`src/rtl/arb_mux.sv`:
```
// rtl/arb_mux.sv - N-channel arbitrating mux with valid/ready handshakes and a registered output stage
// Grant comes from forced select, fixed priority or round-robin; the output register holds a beat until accepted.
module arb_mux #(
  parameter int WIDTH = 32,
  parameter int N     = 8,
  parameter int SELW  = (N > 1) ? $clog2(N) : 1
) (
  input  logic                 clk,
  input  logic                 rst_n,
  input  logic [N*WIDTH-1:0]   in_data,
  input  logic [N-1:0]         in_valid,
  output logic [N-1:0]         in_ready,
  input  logic                 mode,
  input  logic                 force_en,
  input  logic [SELW-1:0]      force_sel,
  output logic [WIDTH-1:0]     out_data,
  output logic                 out_valid,
  output logic [SELW-1:0]      out_sel,
  input  logic                 out_ready
);

  logic [WIDTH-1:0] out_data_q, out_data_d;
  logic             out_valid_q, out_valid_d;
  logic [SELW-1:0]  out_sel_q, out_sel_d;
  logic [SELW-1:0]  ptr_q, ptr_d;

  logic             load;
  logic             grant_any;
  logic [SELW-1:0]  grant_idx;
  logic [N-1:0]     grant;
  logic [WIDTH-1:0] grant_data;
  logic             transfer;

  assign load = !out_valid_q || out_ready;

  always_comb begin : arbitrate
    int best;
    int off;
    int base;
    grant_idx = '0;
    grant_any = 1'b0;
    best      = N;
    off       = 0;
    base      = int'(ptr_q);
    if (force_en) begin
      // An out-of-range force_sel simply matches no channel.
      for (int i = 0; i < N; i++) begin
        if (force_sel == SELW'(i) && in_valid[i]) begin
          grant_idx = SELW'(i);
          grant_any = 1'b1;
        end
      end
    end else if (mode) begin
      for (int i = N - 1; i >= 0; i--) begin
        if (in_valid[i]) begin
          grant_idx = SELW'(i);
          grant_any = 1'b1;
        end
      end
    end else begin
      // Distance from ptr+1 going upward with wrap; smallest distance wins, so ptr itself is last.
      for (int i = 0; i < N; i++) begin
        off = (i + N - base - 1) % N;
        if (in_valid[i] && off < best) begin
          best      = off;
          grant_idx = SELW'(i);
          grant_any = 1'b1;
        end
      end
    end
  end

  always_comb begin
    grant      = '0;
    grant_data = '0;
    for (int i = 0; i < N; i++) begin
      if (grant_idx == SELW'(i)) begin
        grant[i]   = grant_any;
        grant_data = in_data[i*WIDTH +: WIDTH];
      end
    end
  end

  assign in_ready = (rst_n && load) ? grant : '0;
  assign transfer = rst_n && load && grant_any;

  always_comb begin
    out_data_d  = out_data_q;
    out_sel_d   = out_sel_q;
    out_valid_d = out_valid_q;
    ptr_d       = ptr_q;
    if (load) begin
      out_valid_d = transfer;
    end
    if (transfer) begin
      out_data_d = grant_data;
      out_sel_d  = grant_idx;
      ptr_d      = grant_idx;
    end
  end

  always_ff @(posedge clk or negedge rst_n) begin
    if (!rst_n) begin
      out_data_q  <= '0;
      out_valid_q <= 1'b0;
      out_sel_q   <= '0;
      ptr_q       <= SELW'(N - 1);
    end else begin
      out_data_q  <= out_data_d;
      out_valid_q <= out_valid_d;
      out_sel_q   <= out_sel_d;
      ptr_q       <= ptr_d;
    end
  end

  assign out_data  = out_data_q;
  assign out_valid = out_valid_q;
  assign out_sel   = out_sel_q;

endmodule
```
`config.mk`:
```
export PLATFORM = ihp-sg13g2
export DESIGN_NAME = arb_mux
export DESIGN_NICKNAME = d
export VERILOG_FILES = /design/src/rtl/arb_mux.sv
export SDC_FILE = /design/constraint.sdc
export NUM_CORES = 1
export LEC_CHECK = 0
export ABC_AREA = 1
export ABC_CLOCK_PERIOD_IN_PS = 10000
export BUFFER_PORTS_ARGS = -buffer_cell sg13g2_buf_2
export CORE_MARGIN = 17
export CORE_UTILIZATION = 44
export CTS_CLUSTER_SIZE = 8
export DETAILED_ROUTE_END_ITERATION = 10
export MAX_ROUTING_LAYER = Metal4
export PLACE_DENSITY = 0.76
export SLEW_MARGIN = 20
export SYNTH_ARGS = -nofsm -noshare
export SYNTH_HDL_FRONTEND = slang
export SYNTH_SLANG_ARGS = --single-unit
```
`constraint.sdc`:
```
create_clock -name clk -period 10 [get_ports clk]
set_input_delay 1.5 -clock clk [delete_from_list [all_inputs] [get_ports clk]]
set_output_delay 1.5 -clock clk [all_outputs]
set_load 0.005 [all_outputs]
```
`ihp-sg13g2_excerpts/config.mk`:
```
# From ihp-sg13g2/config.mk (excerpt)
# The design's config.mk overrides what is set with ?=.
export DONT_USE_CELLS += \
sg13g2_lgcp_1 \
sg13g2_sighold \
sg13g2_slgcp_1 \
sg13g2_dfrbp_2
export IO_PLACER_V ?= Metal2
export IO_PLACER_H ?= Metal3
export CORE_MARGIN ?= 17.5
export PLACE_DENSITY ?= 0.65
export MIN_ROUTING_LAYER    ?= Metal2
export MAX_ROUTING_LAYER    ?= Metal5
```
`ihp-sg13g2_excerpts/tech.lef`:
```
# From ihp-sg13g2/lef/sg13g2_tech.lef (excerpt)
LAYER Metal2
  TYPE ROUTING ;
  DIRECTION VERTICAL ;
  PITCH 0.48 ;
  WIDTH 0.20 ;
END Metal2
LAYER Metal3
  TYPE ROUTING ;
  DIRECTION HORIZONTAL ;
  PITCH 0.42 ;
  WIDTH 0.20 ;
END Metal3
LAYER Metal4
  TYPE ROUTING ;
  DIRECTION VERTICAL ;
  PITCH 0.48 ;
  WIDTH 0.20 ;
END Metal4
LAYER Metal5
  TYPE ROUTING ;
  DIRECTION HORIZONTAL ;
  PITCH 0.42 ;
  WIDTH 0.20 ;
END Metal5
# From ihp-sg13g2/lef/sg13g2_stdcell.lef (excerpt)
SITE CoreSite
  CLASS CORE ;
  SIZE 0.48 BY 3.78 ;
END CoreSite
```
`ihp-sg13g2_excerpts/setRC.tcl`:
```
# From ihp-sg13g2/setRC.tcl (excerpt)
# kohm/um and pF/um, for estimates until the routed wires are extracted.
set_layer_rc -layer Metal2 -resistance 2.53519E-03 -capacitance 1.69121E-04
set_layer_rc -layer Metal3 -resistance 1.54329E-03 -capacitance 1.82832E-04
set_layer_rc -layer Metal4 -resistance 6.31424E-04 -capacitance 1.66454E-04
set_layer_rc -layer Metal5 -resistance 6.84051E-04 -capacitance 8.57431E-05
set_wire_rc -signal -resistance 2.07259E-03 -capacitance 1.73072E-04
set_wire_rc -clock -resistance 2.48603E-03 -capacitance 1.44812E-04
```
`ihp-sg13g2_excerpts/cells.lib`:
```
/* Excerpt of the cell library that the flow read, with its values unchanged. It holds, for a
   selection of cell families, the type with the most total area after synthesis of run 1. Some
   cells of the worst setup path after synthesis of run 1 are included. Some of that path's arcs
   have their delay table, with only the index points near the path's slews and loads. Of an arc's
   conditions, only those that set its delay on the path are kept. Further tables are examples, with
   their first few index points only. Everything else is left out. */
/* ihp-sg13g2/lib/sg13g2_stdcell_typ_1p20V_25C.lib */
library (sg13g2_stdcell_typ_1p20V_25C) {
  delay_model : table_lookup;
  capacitive_load_unit (1,pf);
  leakage_power_unit : "1pW";
  time_unit : "1ns";
  voltage_unit : "1V";
  input_threshold_pct_fall : 50;
  input_threshold_pct_rise : 50;
  nom_temperature : 25;
  nom_voltage : 1.2;
  output_threshold_pct_fall : 50;
  output_threshold_pct_rise : 50;
  slew_lower_threshold_pct_fall : 20;
  slew_lower_threshold_pct_rise : 20;
  slew_upper_threshold_pct_fall : 80;
  slew_upper_threshold_pct_rise : 80;
  operating_conditions (sg13g2_stdcell_typ_1p20V_25C) {
    process : 1;
    temperature : 25;
    voltage : 1.2;
  }
  lu_table_template (TIMING_DELAY_7x7ds1) {
    variable_1 : input_net_transition;
    variable_2 : total_output_net_capacitance;
  }
  power_lut_template (passive_POWER_7x1ds1) {
    variable_1 : input_transition_time;
  }
  cell (sg13g2_a21oi_2) {
    area : 14.5152;
    pin (Y) {
      direction : "output";
      function : "!((A1*A2)+B1)";
      timing () {
        related_pin : "B1";
        timing_sense : negative_unate;
        timing_type : combinational;
        when : "(A1 * !A2)";
        cell_rise (TIMING_DELAY_7x7ds1) {
          index_1 ("0.0186, 0.0966, 0.174");
          index_2 ("0.001, 0.0468");
          values ( \
            "0.0401992, 0.177198", \
            "0.0660543, 0.212434", \
            "0.0811689, 0.246335" \
          );
        }
      }
    }
    pin (A1) {
      direction : "input";
      capacitance : 0.00581304;
      rise_capacitance : 0.00575811;
      fall_capacitance : 0.00586796;
    }
    pin (A2) {
      direction : "input";
      capacitance : 0.00608028;
      rise_capacitance : 0.00617136;
      fall_capacitance : 0.0059892;
    }
    pin (B1) {
      direction : "input";
      capacitance : 0.00564011;
      rise_capacitance : 0.00578165;
      fall_capacitance : 0.00549856;
    }
  }
  cell (sg13g2_buf_4) {
    area : 14.5152;
    pin (X) {
      direction : "output";
      function : "A";
      timing () {
        related_pin : "A";
        timing_sense : positive_unate;
        timing_type : combinational;
        cell_fall (TIMING_DELAY_7x7ds1) {
          index_1 ("0.0186, 0.0966");
          index_2 ("0.001, 0.0936");
          values ( \
            "0.0624446, 0.126646", \
            "0.0998451, 0.165055" \
          );
        }
      }
    }
    pin (A) {
      direction : "input";
      capacitance : 0.00370215;
      rise_capacitance : 0.0038592;
      fall_capacitance : 0.00354511;
    }
  }
  cell (sg13g2_dfrbpq_1) {
    area : 48.9888;
    cell_leakage_power : 510.516;
    pin (Q) {
      direction : "output";
      function : "IQ";
    }
    pin (CLK) {
      direction : "input";
      capacitance : 0.00276968;
      rise_capacitance : 0.00296935;
      fall_capacitance : 0.00253673;
      internal_power () {
        rise_power (passive_POWER_7x1ds1) {
          index_1 ("0.0186, 0.0966, 0.174");
          values ( \
            "0.0110468, 0.0106605, 0.0106869" \
          );
        }
      }
    }
    pin (D) {
      direction : "input";
      capacitance : 0.00141962;
      rise_capacitance : 0.00140953;
      fall_capacitance : 0.00142972;
    }
    pin (RESET_B) {
      direction : "input";
      capacitance : 0.00508666;
      rise_capacitance : 0.00509659;
      fall_capacitance : 0.00507838;
    }
    ff (IQ,IQN) {
      clear : "RESET_B'";
      clocked_on : "CLK";
      next_state : "D";
    }
  }
  cell (sg13g2_inv_8) {
    area : 18.144;
    pin (Y) {
      direction : "output";
      function : "!(A)";
      timing () {
        related_pin : "A";
        timing_sense : negative_unate;
        timing_type : combinational;
        cell_fall (TIMING_DELAY_7x7ds1) {
          index_1 ("0.0186, 0.0966");
          index_2 ("0.001, 0.1872");
          values ( \
            "0.0159371, 0.0723144", \
            "0.0310848, 0.117886" \
          );
        }
      }
    }
    pin (A) {
      direction : "input";
      capacitance : 0.0224507;
      rise_capacitance : 0.0228521;
      fall_capacitance : 0.0220493;
    }
  }
  cell (sg13g2_nand2_2) {
    area : 10.8864;
    pin (Y) {
      direction : "output";
      function : "!(A*B)";
      timing () {
        related_pin : "A";
        timing_sense : negative_unate;
        timing_type : combinational;
        cell_fall (TIMING_DELAY_7x7ds1) {
          index_1 ("0.0186, 0.0966, 0.174");
          index_2 ("0.001, 0.0468");
          values ( \
            "0.027759, 0.128487", \
            "0.0486642, 0.169885", \
            "0.0604594, 0.205843" \
          );
        }
      }
    }
    pin (A) {
      direction : "input";
      capacitance : 0.00559162;
      rise_capacitance : 0.00568422;
      fall_capacitance : 0.00549903;
    }
    pin (B) {
      direction : "input";
      capacitance : 0.00571313;
      rise_capacitance : 0.00595231;
      fall_capacitance : 0.00547395;
    }
  }
  cell (sg13g2_nand3_1) {
    area : 9.072;
    cell_leakage_power : 87.1848;
    pin (Y) {
      direction : "output";
      function : "!(A*B*C)";
    }
    pin (A) {
      direction : "input";
      capacitance : 0.00287977;
      rise_capacitance : 0.00291574;
      fall_capacitance : 0.0028438;
    }
    pin (B) {
      direction : "input";
      capacitance : 0.00300949;
      rise_capacitance : 0.00311491;
      fall_capacitance : 0.00290407;
    }
    pin (C) {
      direction : "input";
      capacitance : 0.00297917;
      rise_capacitance : 0.00310025;
      fall_capacitance : 0.00285809;
    }
  }
  cell (sg13g2_nor2_1) {
    area : 7.2576;
    pin (Y) {
      direction : "output";
      function : "!(A+B)";
      timing () {
        related_pin : "B";
        timing_sense : negative_unate;
        timing_type : combinational;
        cell_rise (TIMING_DELAY_7x7ds1) {
          index_1 ("0.0186, 0.0966");
          index_2 ("0.001, 0.0234");
          values ( \
            "0.0354437, 0.167884", \
            "0.0583183, 0.203188" \
          );
        }
      }
    }
    pin (A) {
      direction : "input";
      capacitance : 0.00304068;
      rise_capacitance : 0.00301218;
      fall_capacitance : 0.00306918;
    }
    pin (B) {
      direction : "input";
      capacitance : 0.00291906;
      rise_capacitance : 0.00299277;
      fall_capacitance : 0.00284534;
    }
  }
  cell (sg13g2_nor3_1) {
    area : 9.072;
    cell_leakage_power : 95.0841;
    pin (Y) {
      direction : "output";
      function : "!(A+B+C)";
    }
    pin (A) {
      direction : "input";
      capacitance : 0.00301098;
      rise_capacitance : 0.00297013;
      fall_capacitance : 0.00305182;
    }
    pin (B) {
      direction : "input";
      capacitance : 0.00302226;
      rise_capacitance : 0.00301265;
      fall_capacitance : 0.00303188;
    }
    pin (C) {
      direction : "input";
      capacitance : 0.00289876;
      rise_capacitance : 0.00297618;
      fall_capacitance : 0.00282134;
    }
  }
}
```
-- Yosys cells after proc, flatten, opt, wreduce, memory -nomap -nowiden
Cells that the tools add are included.
- add/subtract/negate cells: 16
- $lt $le $gt $ge: 8
- equal/unequal tests: 14
- mux-type cells: 88
- bitwise logic cells: 8
- reductions and logical operators: 30
- operators by type and width (kind ; count):
    2-to-1 mux 32 bit ; 29
    < comparator 4 x 32 -> 1 bit ; 7
    2-to-1 mux 3 bit ; 22
    subtractor 5 x 2 -> 6 bit (second input constant) ; 8
    subtractor 4 x 3 -> 5 bit (first input constant) ; 8
    2-to-1 mux 1 bit ; 36
    equality test 3 bit (second input constant) ; 8
    OR reduction 3 bit ; 8
    logical AND 1 bit ; 18
    equality test 3 x 2 -> 1 bit (second input constant) ; 4
    AND 1 bit ; 8
    2-to-1 mux 8 bit ; 1
    equality test 3 x 1 -> 1 bit (second input constant) ; 2
    logical NOT 3 bit ; 2
    < comparator 4 x 5 -> 1 bit (second input constant) ; 1
    logical NOT 1 bit ; 1
    logical OR 1 bit ; 1
- register bits: 39
- bits of input ports: 272
- output and inout port bits: 44
- word-level logic and storage cells: 168

-- Longest topological paths before layout
Gate-level depths: netlist of run 1.
- word-level depth: 53
- depth in mapped cells: 49
- gate-level depth less buffers: 46

-- Least setup slack after synthesis of run 1
Ideal clock, no wire load.
- path type: input to output
- start point: input in_valid[0]
- end point: output in_ready[0]
- arrival: 4.000 ns
- required time: 8.500 ns
- path slack: 4.500 ns
- cell stages on the path: 46
- buffers on the path: 4
- cells stage by stage: buf_2 -> inv_1 -> a21oi_2 -> nand2_1 -> nand2_2 -> nand2_2 -> nand2_2 -> nand3_1 -> nand3_1 -> nand2_2 -> nand3_1 -> nand3_1 -> nand2_2 -> nand2_2 -> nand2_2 -> nand2_2 -> nor2b_1 -> nor2_1 -> [... 10 more ...] -> nand2_2 -> nand2_2 -> nor2b_1 -> nor2_2 -> nand2_2 -> nand2_2 -> nand2_2 -> nand2_1 -> nand2_1 -> nand2_1 -> nand2_1 -> buf_4 -> inv_8 -> buf_8 -> buf_4 -> nor2_1 -> inv_1 -> nor2_1
- cells in the longest elaborated chain, start to end: 42
- elaborated cells on any way between the ends: 69
- classes of those cells: order compare (7); mux (52); reduce/logical (10)
- ends and longest elaborated chain (item ; RTL line ; RTL):
    from (decl) ; 11 ; input logic [N-1:0] in_valid,
    logical AND 1 bit ; 64 ; if (in_valid[i] && off < best) begin
    2-to-1 mux 32 bit ; 64 ;
    2-to-1 mux 32 bit ; 53 ; end else if (mode) begin
    2-to-1 mux 32 bit ; 45 ; if (force_en) begin
    < comparator 4 x 32 -> 1 bit ; 64 ;
    logical AND 1 bit ; 64 ;
    2-to-1 mux 32 bit ; 64 ;
    2-to-1 mux 32 bit ; 53 ;
    [... 26 more ...] ; -- ;
    < comparator 4 x 32 -> 1 bit ; 64 ;
    logical AND 1 bit ; 64 ;
    2-to-1 mux 3 bit ; 64 ;
    2-to-1 mux 3 bit ; 53 ;
    2-to-1 mux 3 bit ; 45 ;
    logical NOT 3 bit ; 77 ; if (grant_idx == SELW'(i)) begin
    2-to-1 mux 1 bit * ; 77 ;
    2-to-1 mux 8 bit * ; 84 ; assign in_ready = (rst_n && load) ? grant : '0;
    to (decl) ; 12 ; output logic [N-1:0] in_ready,
Every way passes the cells marked *; elsewhere a longest branch is shown, timed or not. The select of a mux whose other input is x is not followed.

-- Worst setup path in the final report of run 1
- start point: input in_valid[0]
- end point: output in_ready[7]
- cells in the longest elaborated chain, start to end: 42
- elaborated cells on any way between the ends: 69
- classes of those cells: order compare (7); eq/ne (1); mux (52); reduce/logical (9)
- ends and longest elaborated chain (item ; RTL line):
    logical AND 1 bit ; 64
    2-to-1 mux 32 bit ; 64
    2-to-1 mux 32 bit ; 53
    2-to-1 mux 32 bit ; 45
    < comparator 4 x 32 -> 1 bit ; 64
    logical AND 1 bit ; 64
    2-to-1 mux 32 bit ; 64
    2-to-1 mux 32 bit ; 53
    [... 26 more ...] ; --
    < comparator 4 x 32 -> 1 bit ; 64
    logical AND 1 bit ; 64
    2-to-1 mux 3 bit ; 64
    2-to-1 mux 3 bit ; 53
    2-to-1 mux 3 bit ; 45
    equality test 3 bit ; 77
    2-to-1 mux 1 bit * ; 77
    2-to-1 mux 8 bit * ; 84
Marked as above.

-- The excerpt's cells in the synthesized netlist of run 1
- instances and area (library cell ; count ; total area (sq um)):
    dfrbpq_1 ; 39 ; 1910.6
    nor3_1 ; 137 ; 1242.9
    nor2_1 ; 155 ; 1124.9
    nand3_1 ; 109 ; 988.8
    nand2_2 ; 39 ; 424.6
    buf_4 ; 26 ; 377.4
    a21oi_2 ; 3 ; 43.5
    inv_8 ; 1 ; 18.1
    types not in the excerpt (21) ; 447 ; 3452.7
    all cells ; 956 ; 9583.5

-- Slew, load and delay along the worst setup path after synthesis of run 1
Ideal clock, no wire load.
- path type: input to output
- input arrival: 1.5000 ns
- arc by arc (library cell ; pins ; edges ; input slew (ns) ; fanout ; load capacitance (pF) ; arc delay (ns) ; arrival at the output (ns)):
    buf_2 ; A -> X ; rise -> rise ; 0.0000 ; 6 ; 0.0182 ; 0.0734 ; 1.5734
    inv_1 ; A -> Y ; rise -> fall ; 0.0479 ; 1 ; 0.0055 ; 0.0398 ; 1.6132
    a21oi_2 ; B1 -> Y ; fall -> rise ; 0.0288 ; 3 ; 0.0083 ; 0.0656 ; 1.6788
    nand2_1 ; A -> Y ; rise -> fall ; 0.0615 ; 1 ; 0.0055 ; 0.0636 ; 1.7424
    nand2_2 ; A -> Y ; fall -> rise ; 0.0508 ; 2 ; 0.0084 ; 0.0404 ; 1.7827
    nand2_2 ; A -> Y ; rise -> fall ; 0.0408 ; 1 ; 0.0055 ; 0.0442 ; 1.8269
    nand2_2 ; A -> Y ; fall -> rise ; 0.0331 ; 2 ; 0.0058 ; 0.0314 ; 1.8583
    nand3_1 ; A -> Y ; rise -> fall ; 0.0303 ; 2 ; 0.0057 ; 0.0766 ; 1.9349
    nand3_1 ; A -> Y ; fall -> rise ; 0.0784 ; 1 ; 0.0057 ; 0.0602 ; 1.9951
    nand2_2 ; A -> Y ; rise -> fall ; 0.0547 ; 2 ; 0.0057 ; 0.0487 ; 2.0439
    nand3_1 ; A -> Y ; fall -> rise ; 0.0362 ; 2 ; 0.0058 ; 0.0457 ; 2.0895
    nand3_1 ; A -> Y ; rise -> fall ; 0.0553 ; 1 ; 0.0055 ; 0.0844 ; 2.1739
    [... 22 more ...] ; -- ; -- ; -- ; -- ; -- ; -- ; --
    nand2_2 ; A -> Y ; fall -> rise ; 0.0366 ; 3 ; 0.0143 ; 0.0456 ; 3.3486
    nand2_1 ; A -> Y ; rise -> fall ; 0.0418 ; 1 ; 0.0028 ; 0.0451 ; 3.3938
    nand2_1 ; A -> Y ; fall -> rise ; 0.0333 ; 1 ; 0.0029 ; 0.0326 ; 3.4263
    nand2_1 ; A -> Y ; rise -> fall ; 0.0340 ; 1 ; 0.0028 ; 0.0427 ; 3.4690
    nand2_1 ; A -> Y ; fall -> rise ; 0.0328 ; 1 ; 0.0039 ; 0.0352 ; 3.5042
    buf_4 ; A -> X ; rise -> rise ; 0.0369 ; 4 ; 0.0373 ; 0.1104 ; 3.6146
    inv_8 ; A -> Y ; rise -> fall ; 0.0541 ; 9 ; 0.0392 ; 0.0373 ; 3.6519
    buf_8 ; A -> X ; fall -> fall ; 0.0270 ; 10 ; 0.0320 ; 0.0780 ; 3.7299
    buf_4 ; A -> X ; fall -> fall ; 0.0278 ; 10 ; 0.0290 ; 0.0863 ; 3.8162
    nor2_1 ; B -> Y ; fall -> rise ; 0.0370 ; 2 ; 0.0059 ; 0.0702 ; 3.8864
    inv_1 ; A -> Y ; rise -> fall ; 0.0740 ; 2 ; 0.0060 ; 0.0496 ; 3.9360
    nor2_1 ; B -> Y ; fall -> rise ; 0.0350 ; 1 ; 0.0050 ; 0.0644 ; 4.0004
- arrival: 4.0004 ns
- required time: 8.5000 ns
- path slack: 4.4996 ns

==> summary.md, run 1 <==
| Metric | Value |
|---|---|
| Hold-critical path endpoint | out_sel[0] |
| CP max stage delay | 210 ps |
| DIE WIDTH | 181.6 um |
| Fill count | 1,347 |
| Largest net degree at the start of global routing | 9 |
| RSZ-0062 raised after global routing | no |
| Worst reg2reg path depth | 50 |
| Hold Path Class | reg -> reg |
| Synth warn | 1 |
| Min-delay src | out_sel[0] |
| Tmin final | 6433 ps |
| Syn Inst Count | 956 |
| Starting density of the core | 0.4542 |
| Inserted Diodes | 0 |
| Fmax | 155.5 MHz |
| RePlAce Congestion | 0.7922 |
| Grt ovf | 0 |
| Most frequent CP cell | nand2_2 |
| Remaining antenna violation count | 0 |
| First-pass GRT wire length | 48.60 mm |
| CTS tree | done |
| Hold slack | 293.1 ps |
| Kind of critical path | in -> out |
| Share of cells above drive strength 1 | 0.2942 |
| CTS Buffer Depth | 2 |
| Max-fanout violation count | 0 |
| I/O Buffers | around 320 |
| Relative slew slack | 0.7314 |
| Static Leak | 588.4 nW |
| Die area | between 0.03 and 0.04 mm^2 |
| CP bufs+invs | 7 |
| Final nets | 1,568 |
| R2R Path End | out_data[31] |
| Core ar. | 0.02110 mm^2 |
| Worst R2R Start | ptr_q[1] |
| DR pass1 iterations | 5 |
| Sequential fraction of the synthesis area | 0.1994 |
| DR vias/cell | roughly 5.5 |
| Flop-to-flop setup slack | 5390 ps |
| Multi-input gate area | 0.005937 mm^2 |
| # Post-CTS Setup Buffers | 0 |
| Clock sink total | 39 |
| Post-route DRC | 0 |
| Finish-stage setup viols | 0 |
| Total clock buffers created by CTS | 9 |
| Tcrit/Tclk final | 0.6433 |
| Setup Skew | between 6 and 7 ps |
| Peak supply drop | 0.001400 V |
| Critical Path RT | 8500 ps |
| Final hold vios | 0 |
| Worst Tran Pin Value | 673.5 ps |
| P&R area growth vs syn | 29.40% |
| CP arrival | 4930 ps |
| Post-Syn Area | between 0.009 and 0.01 mm^2 |
| Avg Inst Size Synth | approximately 10 um^2 |
| Top Family by Delay on Critical Path | simple AND/OR/NAND/NOR gates |
| Max-Cap Viols | 0 |
| Layout Cells excl Fill | about 1,300 |
| Worst setup EP type | primary output |
| Routed vias | between 7,000 and 8,000 |
| Slew Viols, Final | 0 |
| Hold buffer count at cts | 0 |
| GRT Total Usage | 0.1807 |
| Num ports | roughly 320 |
| Register area | 0.001911 mm^2 |
| Vias in the first global route | 7,228 |
| Antenna violations before repair | 0 |
| Slowest stage cell, crit path | buf_1 |
| DIE HEIGHT | 181.6 um |
| DR iter-0 viols | 484 |
| Syn Nets | 1,228 |
| Number of synthesized register bits | 39 |
| Utilization after layout | 0.5878 |
| Clock Pin Slew Worst Setup and Hold Paths | 30 ps |
| PD cells | 68.88 mW/mm^2 |
| Post-DP HPWL | 28.54 mm |
| Final wirelength | 32.94 mm |
| Clock root cell | buf_8 |
| Total power | 0.0008542 W |
| Tap Count | 0 |
| Crit path launch type | input pin |
| H-Tree Depth | 3 |
| Skew-Pair Late Insertion Delay | 180 ps |
| Setup TNS | 0 ps |
| Outcome | complete, no violations |
| Cell row count | 38 |
| Routed WL per cell | 25.44 um |
| Placed cell count | 1,285 |
| Worst Hold Depth | 2 |
| Synth cell types | 29 |
| Crit-path max FO | 8 |
| # resized after CTS | 0 |
==> state kept, by name, indices dropped and copies added (netlist names) <==
register   count
out_data      32
ptr_q          3
out_sel        3
out_valid      1
==> metrics by stage <==
stage          instance area, um^2  setup slack [ps]
2_1_floorplan                 9584              4500
3_3_place_gp                 12180              3828
3_5_place_dp                 12180              3639
4_1_cts                      12400              3633
5_1_grt                      12400              3226
6_report                     12400              3567
==> cell usage in the layout, fill, tap and decap left out, types with 4 or more instances in the layout <==
| master | instances |
|---|---|
| buf_2 | 315 |
| inv_1 | 162 |
| o21ai_1 | 31 |
| buf_1 | 77 |
| dfrbpq_1 | 39 |
| nor2_2 | 9 |
| nand2_1 | 102 |
| a21o_1 | 4 |
| nand2_2 | 39 |
| nor2_1 | 155 |
| buf_8 | 9 |
| nand2b_1 | 14 |
| a21oi_1 | 17 |
| nor3_1 | 137 |
| nand3_1 | 109 |
| nor2b_1 | 55 |
==> worst max path at each step <==
stage | cells after the start | to | slack, ps | start
global route | 46 | in_ready[7] | 3230 | in_valid[0]
finish | 45 | in_ready[7] | 3570 | in_valid[0]
CTS | 45 | in_ready[7] | 3630 | in_valid[0]
detailed placement | 45 | in_ready[7] | 3640 | in_valid[0]
global placement | 47 | in_ready[0] | 3830 | in_valid[0]
floorplan | 46 | in_ready[0] | 4500 | in_valid[0]
==> tightest hold or removal path: cells and delay by family (launching register included) <==
family | cells | cell delay (ps)
AO/OA/AOI/OAI | 1 | 50
buffers and inverters | 1 | 30
flip-flops | 1 | 170
==> Yosys cell counts, drive strengths merged <==
cell	number	share of area
inv	165	0.096
nor2	164	0.13
nand2	141	0.12
nor3	137	0.13
nand3	109	0.10
buf	63	0.085
nor2b	56	0.053
dfrbpq	39	0.20
o21ai	31	0.029
a21oi	20	0.021
nand2b	15	0.015
a21o	4	0.0053
a22oi	3	0.0034
and2	3	0.0028
nor4	2	0.0023
xor2	2	0.0030
nand3b	1	0.0013
nand4	1	0.0011
==> cell type report <==
class	count	share of cell area
flip-flops and latches	39	0.1541
clock buffers	9	0.01712
clock inverters	1	0.0004389
multi-input cells	689	0.4787
inverters	165	0.07418
repair buffers	392	0.2755
==> logic make-up after synthesis <==
group / synth area share
simple gates: 0.5577
xor+xnor: 0.003029
buf+inv: 0.1812
flops: 0.1994
compound gates: 0.05868
==> power breakdown <==
part           switching, W  internal (W)
sequential        0.0000218      0.000284
combinational      0.000257      0.000178
clock             0.0000463     0.0000664
total              0.000325      0.000528
==> routing by layer <==
layer	routed length [um]	track usage	part of all wire	vias up
Metal2	16350	0.3158	0.50	3153
Metal1	-	-	-	3687
Metal5	0	-	0	-
Metal4	1792	0.004755	0.054	0
Metal3	14800	0.2121	0.45	256
(Power assumes the default switching activity.)
==> run 2: changes to the inputs <==
--- a/config.mk
+++ b/config.mk
@@ -5,8 +5,8 @@
 export SDC_FILE = /design/constraint.sdc
 export NUM_CORES = 1
 export LEC_CHECK = 0
-export ABC_AREA = 1
-export ABC_CLOCK_PERIOD_IN_PS = 10000
+export ABC_AREA = 0
+export ABC_CLOCK_PERIOD_IN_PS = 6400
 export BUFFER_PORTS_ARGS = -buffer_cell sg13g2_buf_2
 export CORE_MARGIN = 17
 export CORE_UTILIZATION = 44
==> constraint.sdc (replaced) <==
create_clock -name clk -period 6.4 [get_ports clk]
set_input_delay 0.96 -clock clk [delete_from_list [all_inputs] [get_ports clk]]
set_output_delay 0.96 -clock clk [all_outputs]
set_load 0.005 [all_outputs]
==> summary.md, run 2 <==
| Metric | Value |
|---|---|
| Net Sw Frac | 0.4087 |
| Max reg flops | 32 |
| Worst Tran Pin Value | about 420 ps |
| Hold slack | 302.0 ps |
| Metal3 wire len | 15.58 mm |
| DR iter-0 viols | approximately 490 |
| Most frequent cells in the layout | buf_2, buf_1, a22oi_1 |
| Routed vias | roughly 6,700 |
| Syn Nets | 946 |
| Crit-path max FO | 8 |
| Final nets | 1,277 |
| Final wirelength | about 33 mm |
| Critical Path RT | 5440 ps |
| DIE WIDTH | around 180 um |
| Pint | 0.001106 W |
| DIE HEIGHT | 178.4 um |
| Clk network pwr share | 0.091 |
| Tap Count | 0 |
| Sequential fraction of the synthesis area | 0.2083 |
| Clock root cell | buf_8 |
| Min-delay src | out_data[27] |
| Share of cells above drive strength 1 | 0.3436 |
| Synth cell types | 35 |
| Synth warn | 1 |
| Clock Pin Slew Worst Setup and Hold Paths | 30 ps |
| Switching power | 0.0007652 W |
| Post-route DRC | 0 |
| Max-fanout violation count | 0 |
| CP arrival | 3890 ps |
| Worst R2R Start | ptr_q[1] |
| Number of synthesized register bits | 39 |
| Most numerous cell in the Yosys netlist | a22oi_1 |
| Cell row count | 37 |
| # Post-CTS Setup Buffers | 0 |
| Num ports | 316 |
| I/O Buffers | around 320 |
| Skew-Pair Late Insertion Delay | 170 ps |
| Final hold vios | 0 |
| CP startpoint | in_valid[1] |
| Setup TNS | 0 ps |
| Post-Syn Area | 0.009175 mm^2 |
| RePlAce Congestion | 0.6893 |
| Combinational share of power | 0.632 |
| Top cell type's share of synthesized area | 0.2083 |
| CTS Buffer Depth | 2 |
| PD cells | 156.9 mW/mm^2 |
| Outcome | complete, no violations |
| Die area | 0.03183 mm^2 |
| Syn Inst Count | 674 |
| Grt ovf | 0 |
| Post-DP Area | 0.01171 mm^2 |
| Largest net degree at the start of global routing | 9 |
| CTS tree | done |
| Starting density of the core | 0.4556 |
| Finish-stage setup viols | 0 |
| WL Metal2 | around 16 mm |
| Worst setup EP type | primary output |
| Antenna violations before repair | 0 |
| GRT Total Usage | 0.1809 |
| Synth area leaders | dfrbpq_1, mux2_1, mux4_1 |
| Metal4 wire length | 1.641 mm |
| Cell taking the most area after synthesis | dfrbpq_1 |
| Static Leak | 586.5 nW |
| Top cells by count, synth | a22oi_1, mux2_1, nand3_1 |
| Avg Inst Size Synth | 13.61 um^2 |
| First-pass GRT wire length | 47.22 mm |
| Kind of critical path | in -> out |
| Hold buffer count at cts | 0 |
| Hold Path Class | reg -> reg |
| H-Tree Depth | 3 |
| P&R area growth vs syn | 30.02% |
| Top FF cell, synth | dfrbpq_1 |
| Vias in the first global route | 6,531 |
| Max-Cap Viols | 0 |
| Tmin final | 4852 ps |
| Fmax | 206.1 MHz |
| Total clock buffers created by CTS | 9 |
| Peak supply drop | roughly 0.0034 V |
| Tcrit/Tclk final | 0.7581 |
| Core ar. | 0.02014 mm^2 |
| Most common cell after layout, fill and taps aside | buf_2 |
| RSZ-0062 raised after global routing | no |
| DR pass1 iterations | 5 |
| Reg power frac | 0.277 |
| Setup Skew | 3.969 ps |
| Post-DP HPWL | 29.06 mm |
| Clock sink total | 39 |
| Routed WL per cell | roughly 33 um |
| Relative slew slack | 0.8313 |
| Final Instance Area | 0.01193 mm^2 |
| DR vias/cell | about 6.7 |
| Inserted Diodes | 0 |
| Remaining antenna violation count | 0 |
| # resized after CTS | 0 |
| Slew Viols, Final | 0 |
| Crit path launch type | input pin |
run 2: cell types whose count changed after synthesis, moves of 58 or more:
| cell | delta |
|---|---|
| inv_1 | -117 |
| nand2_1 | -62 |
| nand3_1 | -58 |
| nor2_1 | -121 |
| nor3_1 | -123 |
run 2: area by class of cell:
| cell class | count | area, um^2 |
|---|---|---|
| clock inverters | 1 | 5.443 |
| inverters | 44 | 239.5 |
| multi-input cells | 522 | 6167 |
| flip-flops and latches | 39 | 1911 |
| clock buffers | 9 | 212.3 |
| fillers | 1144 | 8210 |
| repair buffers | 389 | 3395 |
run 2: kinds of logic after synthesis:
kind of cell / after synthesis / synth area share
mux: 69 / 0.1713
flops: 39 / 0.2083
simple gates: 241 / 0.2461
buf+inv: 113 / 0.1197
compound gates: 212 / 0.2547
run 2: power groups by stage:
stage	clock [W]	sequential [W]	combinational, W
global route	0.000181	0.000528	0.00127
detailed placement	0	0.000521	0.00115
finish	0.000171	0.000519	0.00118
global placement	0	0.000517	0.00115
CTS	0.000172	0.000518	0.00116
floorplan	0	0.000509	0.000885
run 2: final timing paths:
| check | end | slack (ps) | cells after the start |
|---|---|---|---|
| min | out_data[27] | 300 | 2 |
| max reg2reg | out_data[30] | 2400 | 19 |
| min reg2reg | out_data[27] | 300 | 2 |
| max in group asynchronous | out_data[29] | 4790 | 3 |
| max | in_ready[0] | 1550 | 17 |
| min in group asynchronous | ptr_q[0] | 1070 | 1 |
run 2: routing by layer:
layer | up-vias | part of all wire | global-route usage
Metal1 | 3211 | - | -
Metal2 | 3186 | 0.48 | 0.3141
Metal3 | 283 | 0.47 | 0.2162
Metal5 | - | 0 | -
Metal4 | 0 | 0.049 | 0.002682
run 2: critical path, stage by stage:
cell      delay, ps
buf_2           100
buf_1           170
o21ai_1          80
a221oi_1        370
nand2b_1        200
buf_1           180
a21o_1          220
and2_1          150
a221oi_1         70
a221oi_1        260
nor4_2           90
or4_1           220
and2_1          200
buf_1           190
buf_1           180
nor3_1          140
buf_2           120
run 2: stage by stage:
stage / util / cells / worst slack [ps] / total power, W
finish: 0.5923 / 1004 / 1548 / 0.001872
CTS: 0.5923 / 1004 / 1628 / 0.001847
global placement: 0.5815 / 994 / 1752 / 0.001671
global route: 0.5923 / 1004 / 1341 / 0.001981
detailed placement: 0.5815 / 994 / 1643 / 0.001673
floorplan: - / 674 / 2398 / 0.001395
==> run 3: changes to the inputs <==
--- a/config.mk
+++ b/config.mk
@@ -6,14 +6,14 @@
 export NUM_CORES = 1
 export LEC_CHECK = 0
 export ABC_AREA = 0
-export ABC_CLOCK_PERIOD_IN_PS = 6400
+export ABC_CLOCK_PERIOD_IN_PS = 4320
 export BUFFER_PORTS_ARGS = -buffer_cell sg13g2_buf_2
 export CORE_MARGIN = 17
 export CORE_UTILIZATION = 44
 export CTS_CLUSTER_SIZE = 8
 export DETAILED_ROUTE_END_ITERATION = 10
 export MAX_ROUTING_LAYER = Metal4
-export PLACE_DENSITY = 0.76
+export PLACE_DENSITY = 0.79
 export SLEW_MARGIN = 20
 export SYNTH_ARGS = -nofsm -noshare
 export SYNTH_HDL_FRONTEND = slang
==> constraint.sdc (replaced) <==
create_clock -name clk -period 4.32 [get_ports clk]
set_input_delay 0.648 -clock clk [delete_from_list [all_inputs] [get_ports clk]]
set_output_delay 0.648 -clock clk [all_outputs]
set_load 0.005 [all_outputs]
==> summary.md, run 3 (synthesis gave the netlist of run 2 again) <==
| Metric | Value |
|---|---|
| Outcome | complete, no violations |
| Worst R2R Start | ptr_q[0] |
| Routed vias | 6,647 |
| Crit-path max FO | 8 |
| Metal3 wire len | 15.37 mm |
| CTS tree | done |
| Final nets | 1,282 |
| Remaining antenna violation count | 0 |
| Setup TNS | 0 ps |
| Layout Cells excl Fill | 1,009 |
| PD cells | 231.6 mW/mm^2 |
| Starting density of the core | 0.4556 |
| Tap Count | 0 |
| I/O Buffers | 315 |
| Max Used Layer | Metal4 |
| Die area | 0.03183 mm^2 |
| Routed WL per cell | approximately 33 um |
| Relative slew slack | 0.8453 |
| Fill count | between 1,000 and 1,500 |
| Hold Path Class | reg -> reg |
| Metal4 wire length | 2.286 mm |
| Peak supply drop | 0.007551 V |
| Largest net degree at the start of global routing | 9 |
| CP arrival | between 3000 and 4000 ps |
| RSZ-0062 raised after global routing | no |
| Inserted Diodes | 0 |
| # Post-CTS Setup Buffers | 0 |
| Utilization after layout | 0.5943 |
| Hold buffer count at cts | 0 |
| DR iter-0 viols | 679 |
| Clock Pin Slew Worst Setup and Hold Paths | 30 ps |
| Worst setup EP type | primary output |
| Vias in the first global route | 6,410 |
| Final wirelength | approximately 34 mm |
| Slew Viols, Final | 0 |
| Worst Tran Pin Value | 387.9 ps |
| Critical Path RT | about 3700 ps |
| Static Leak | 584.0 nW |
| Final hold vios | 0 |
| Post-DP HPWL | 29.54 mm |
| Setup Skew | 2.577 ps |
| DR pass1 iterations | 5 |
| CTS Buffer Depth | 2 |
| Tmin final | 3909 ps |
| Clock sink total | 39 |
| DR vias/cell | 6.588 |
| R2R Path End | out_data[4] |
| First-pass GRT wire length | 47.16 mm |
| DIE HEIGHT | roughly 180 um |
| Max reg flops | 32 |
| Num ports | 316 |
| Skew-Pair Late Insertion Delay | around 170 ps |
| Tcrit/Tclk final | 0.9048 |
| Register area | 0.001911 mm^2 |
| Core ar. | 0.02014 mm^2 |
| WL Metal2 | between 15 and 20 mm |
| Finish-stage setup viols | 0 |
| Max-fanout violation count | 0 |
| Placed cell count | approximately 1,000 |
| # resized after CTS | 0 |
| Kind of critical path | in -> out |
| Worst reg2reg path depth | 18 |
| Most common cell after layout, fill and taps aside | buf_2 |
| Multi-input gate area | 0.006167 mm^2 |
| Clock root cell | buf_8 |
| Flop-to-flop setup slack | 770 ps |
| Hold-critical path endpoint | out_data[31] |
| P&R area growth vs syn | 30.45% |
| Max-Cap Viols | 0 |
| Most frequent cells in the layout | buf_2, buf_1, a22oi_1 |
| RePlAce Congestion | 0.7185 |
| Share of cells above drive strength 1 | 0.3439 |
| Grt ovf | 0 |
| H-Tree Depth | 3 |
| Antenna violations before repair | 0 |
| Worst Hold Depth | 2 |
| Total clock buffers created by CTS | 9 |
| Min-delay src | out_data[31] |
| Fmax | 255.8 MHz |
| Post-route DRC | 0 |
| Cell row count | 37 |
| DIE WIDTH | 178.4 um |
| GRT Total Usage | 0.1825 |
| Crit path launch type | input pin |
==> run 3: cell types whose count changed in the layout (fill, tap and decap cells not counted), sizes merged <==
cell  change
buf       +5
==> run 3: where the power goes <==
group	internal (W)	switching (W)
clock	0.000153	0.0000937
combinational	0.000785	0.000972
sequential	0.000706	0.0000612
==> run 3: per-stage QoR <==
stage / worst slack (ps) / hold WS, ps / power [W] / instance area, um^2
finish: 411.3 / 297.2 / 0.002772 / 11970
global route: 158.5 / 310.3 / 0.002936 / 11970
CTS: 478.4 / 296.7 / 0.002740 / 11970
detailed placement: 474.3 / 288.0 / 0.002488 / 11750
global placement: 544.1 / 283.4 / 0.002479 / 11750
floorplan: 942.0 / 281.4 / 0.002066 / 9175
==> run 3: worst max-delay path: stages <==
cell and delay, ps:
buf_2 90, buf_1 140, nor3_2 180, a221oi_1 90, nand2b_1 200, a221oi_1 250, and3_1 250, a221oi_1 120
a21o_2 170, a221oi_1 170, or4_1 150, nand2_1 210, buf_1 210, nor3_2 130, nor2b_1 140, buf_2 120
==> run 3: per-layer routing <==
| metal | global-route usage | vias to the layer above |
|---|---|---|
| Metal5 | - | - |
| Metal4 | 0.007482 | 0 |
| Metal3 | 0.2089 | 311 |
| Metal2 | 0.3237 | 3116 |
| Metal1 | - | 3220 |
==> run 3: area by class of cell <==
class / count / share of cell area
Multi-Input combinational cell: 522 / 0.5152
Clock inverter: 1 / 0.0004548
Sequential cell: 39 / 0.1596
Clock buffer: 9 / 0.01774
Timing Repair Buffer: 394 / 0.2869
Inverter: 44 / 0.02001
==> run 3: worst max-delay path by stage <==
| stage | startpoint | endpoint | depth (start not counted) |
|---|---|---|---|
| 5_1_grt | in_valid[2] | in_ready[6] | 16 |
| 4_1_cts | in_valid[2] | in_ready[6] | 16 |
| 6_report | in_valid[2] | in_ready[6] | 16 |
| 3_3_place_gp | in_valid[2] | in_ready[6] | 16 |
| 3_5_place_dp | in_valid[2] | out_data[4] | 18 |
| 2_1_floorplan | in_valid[2] | in_ready[4] | 17 |
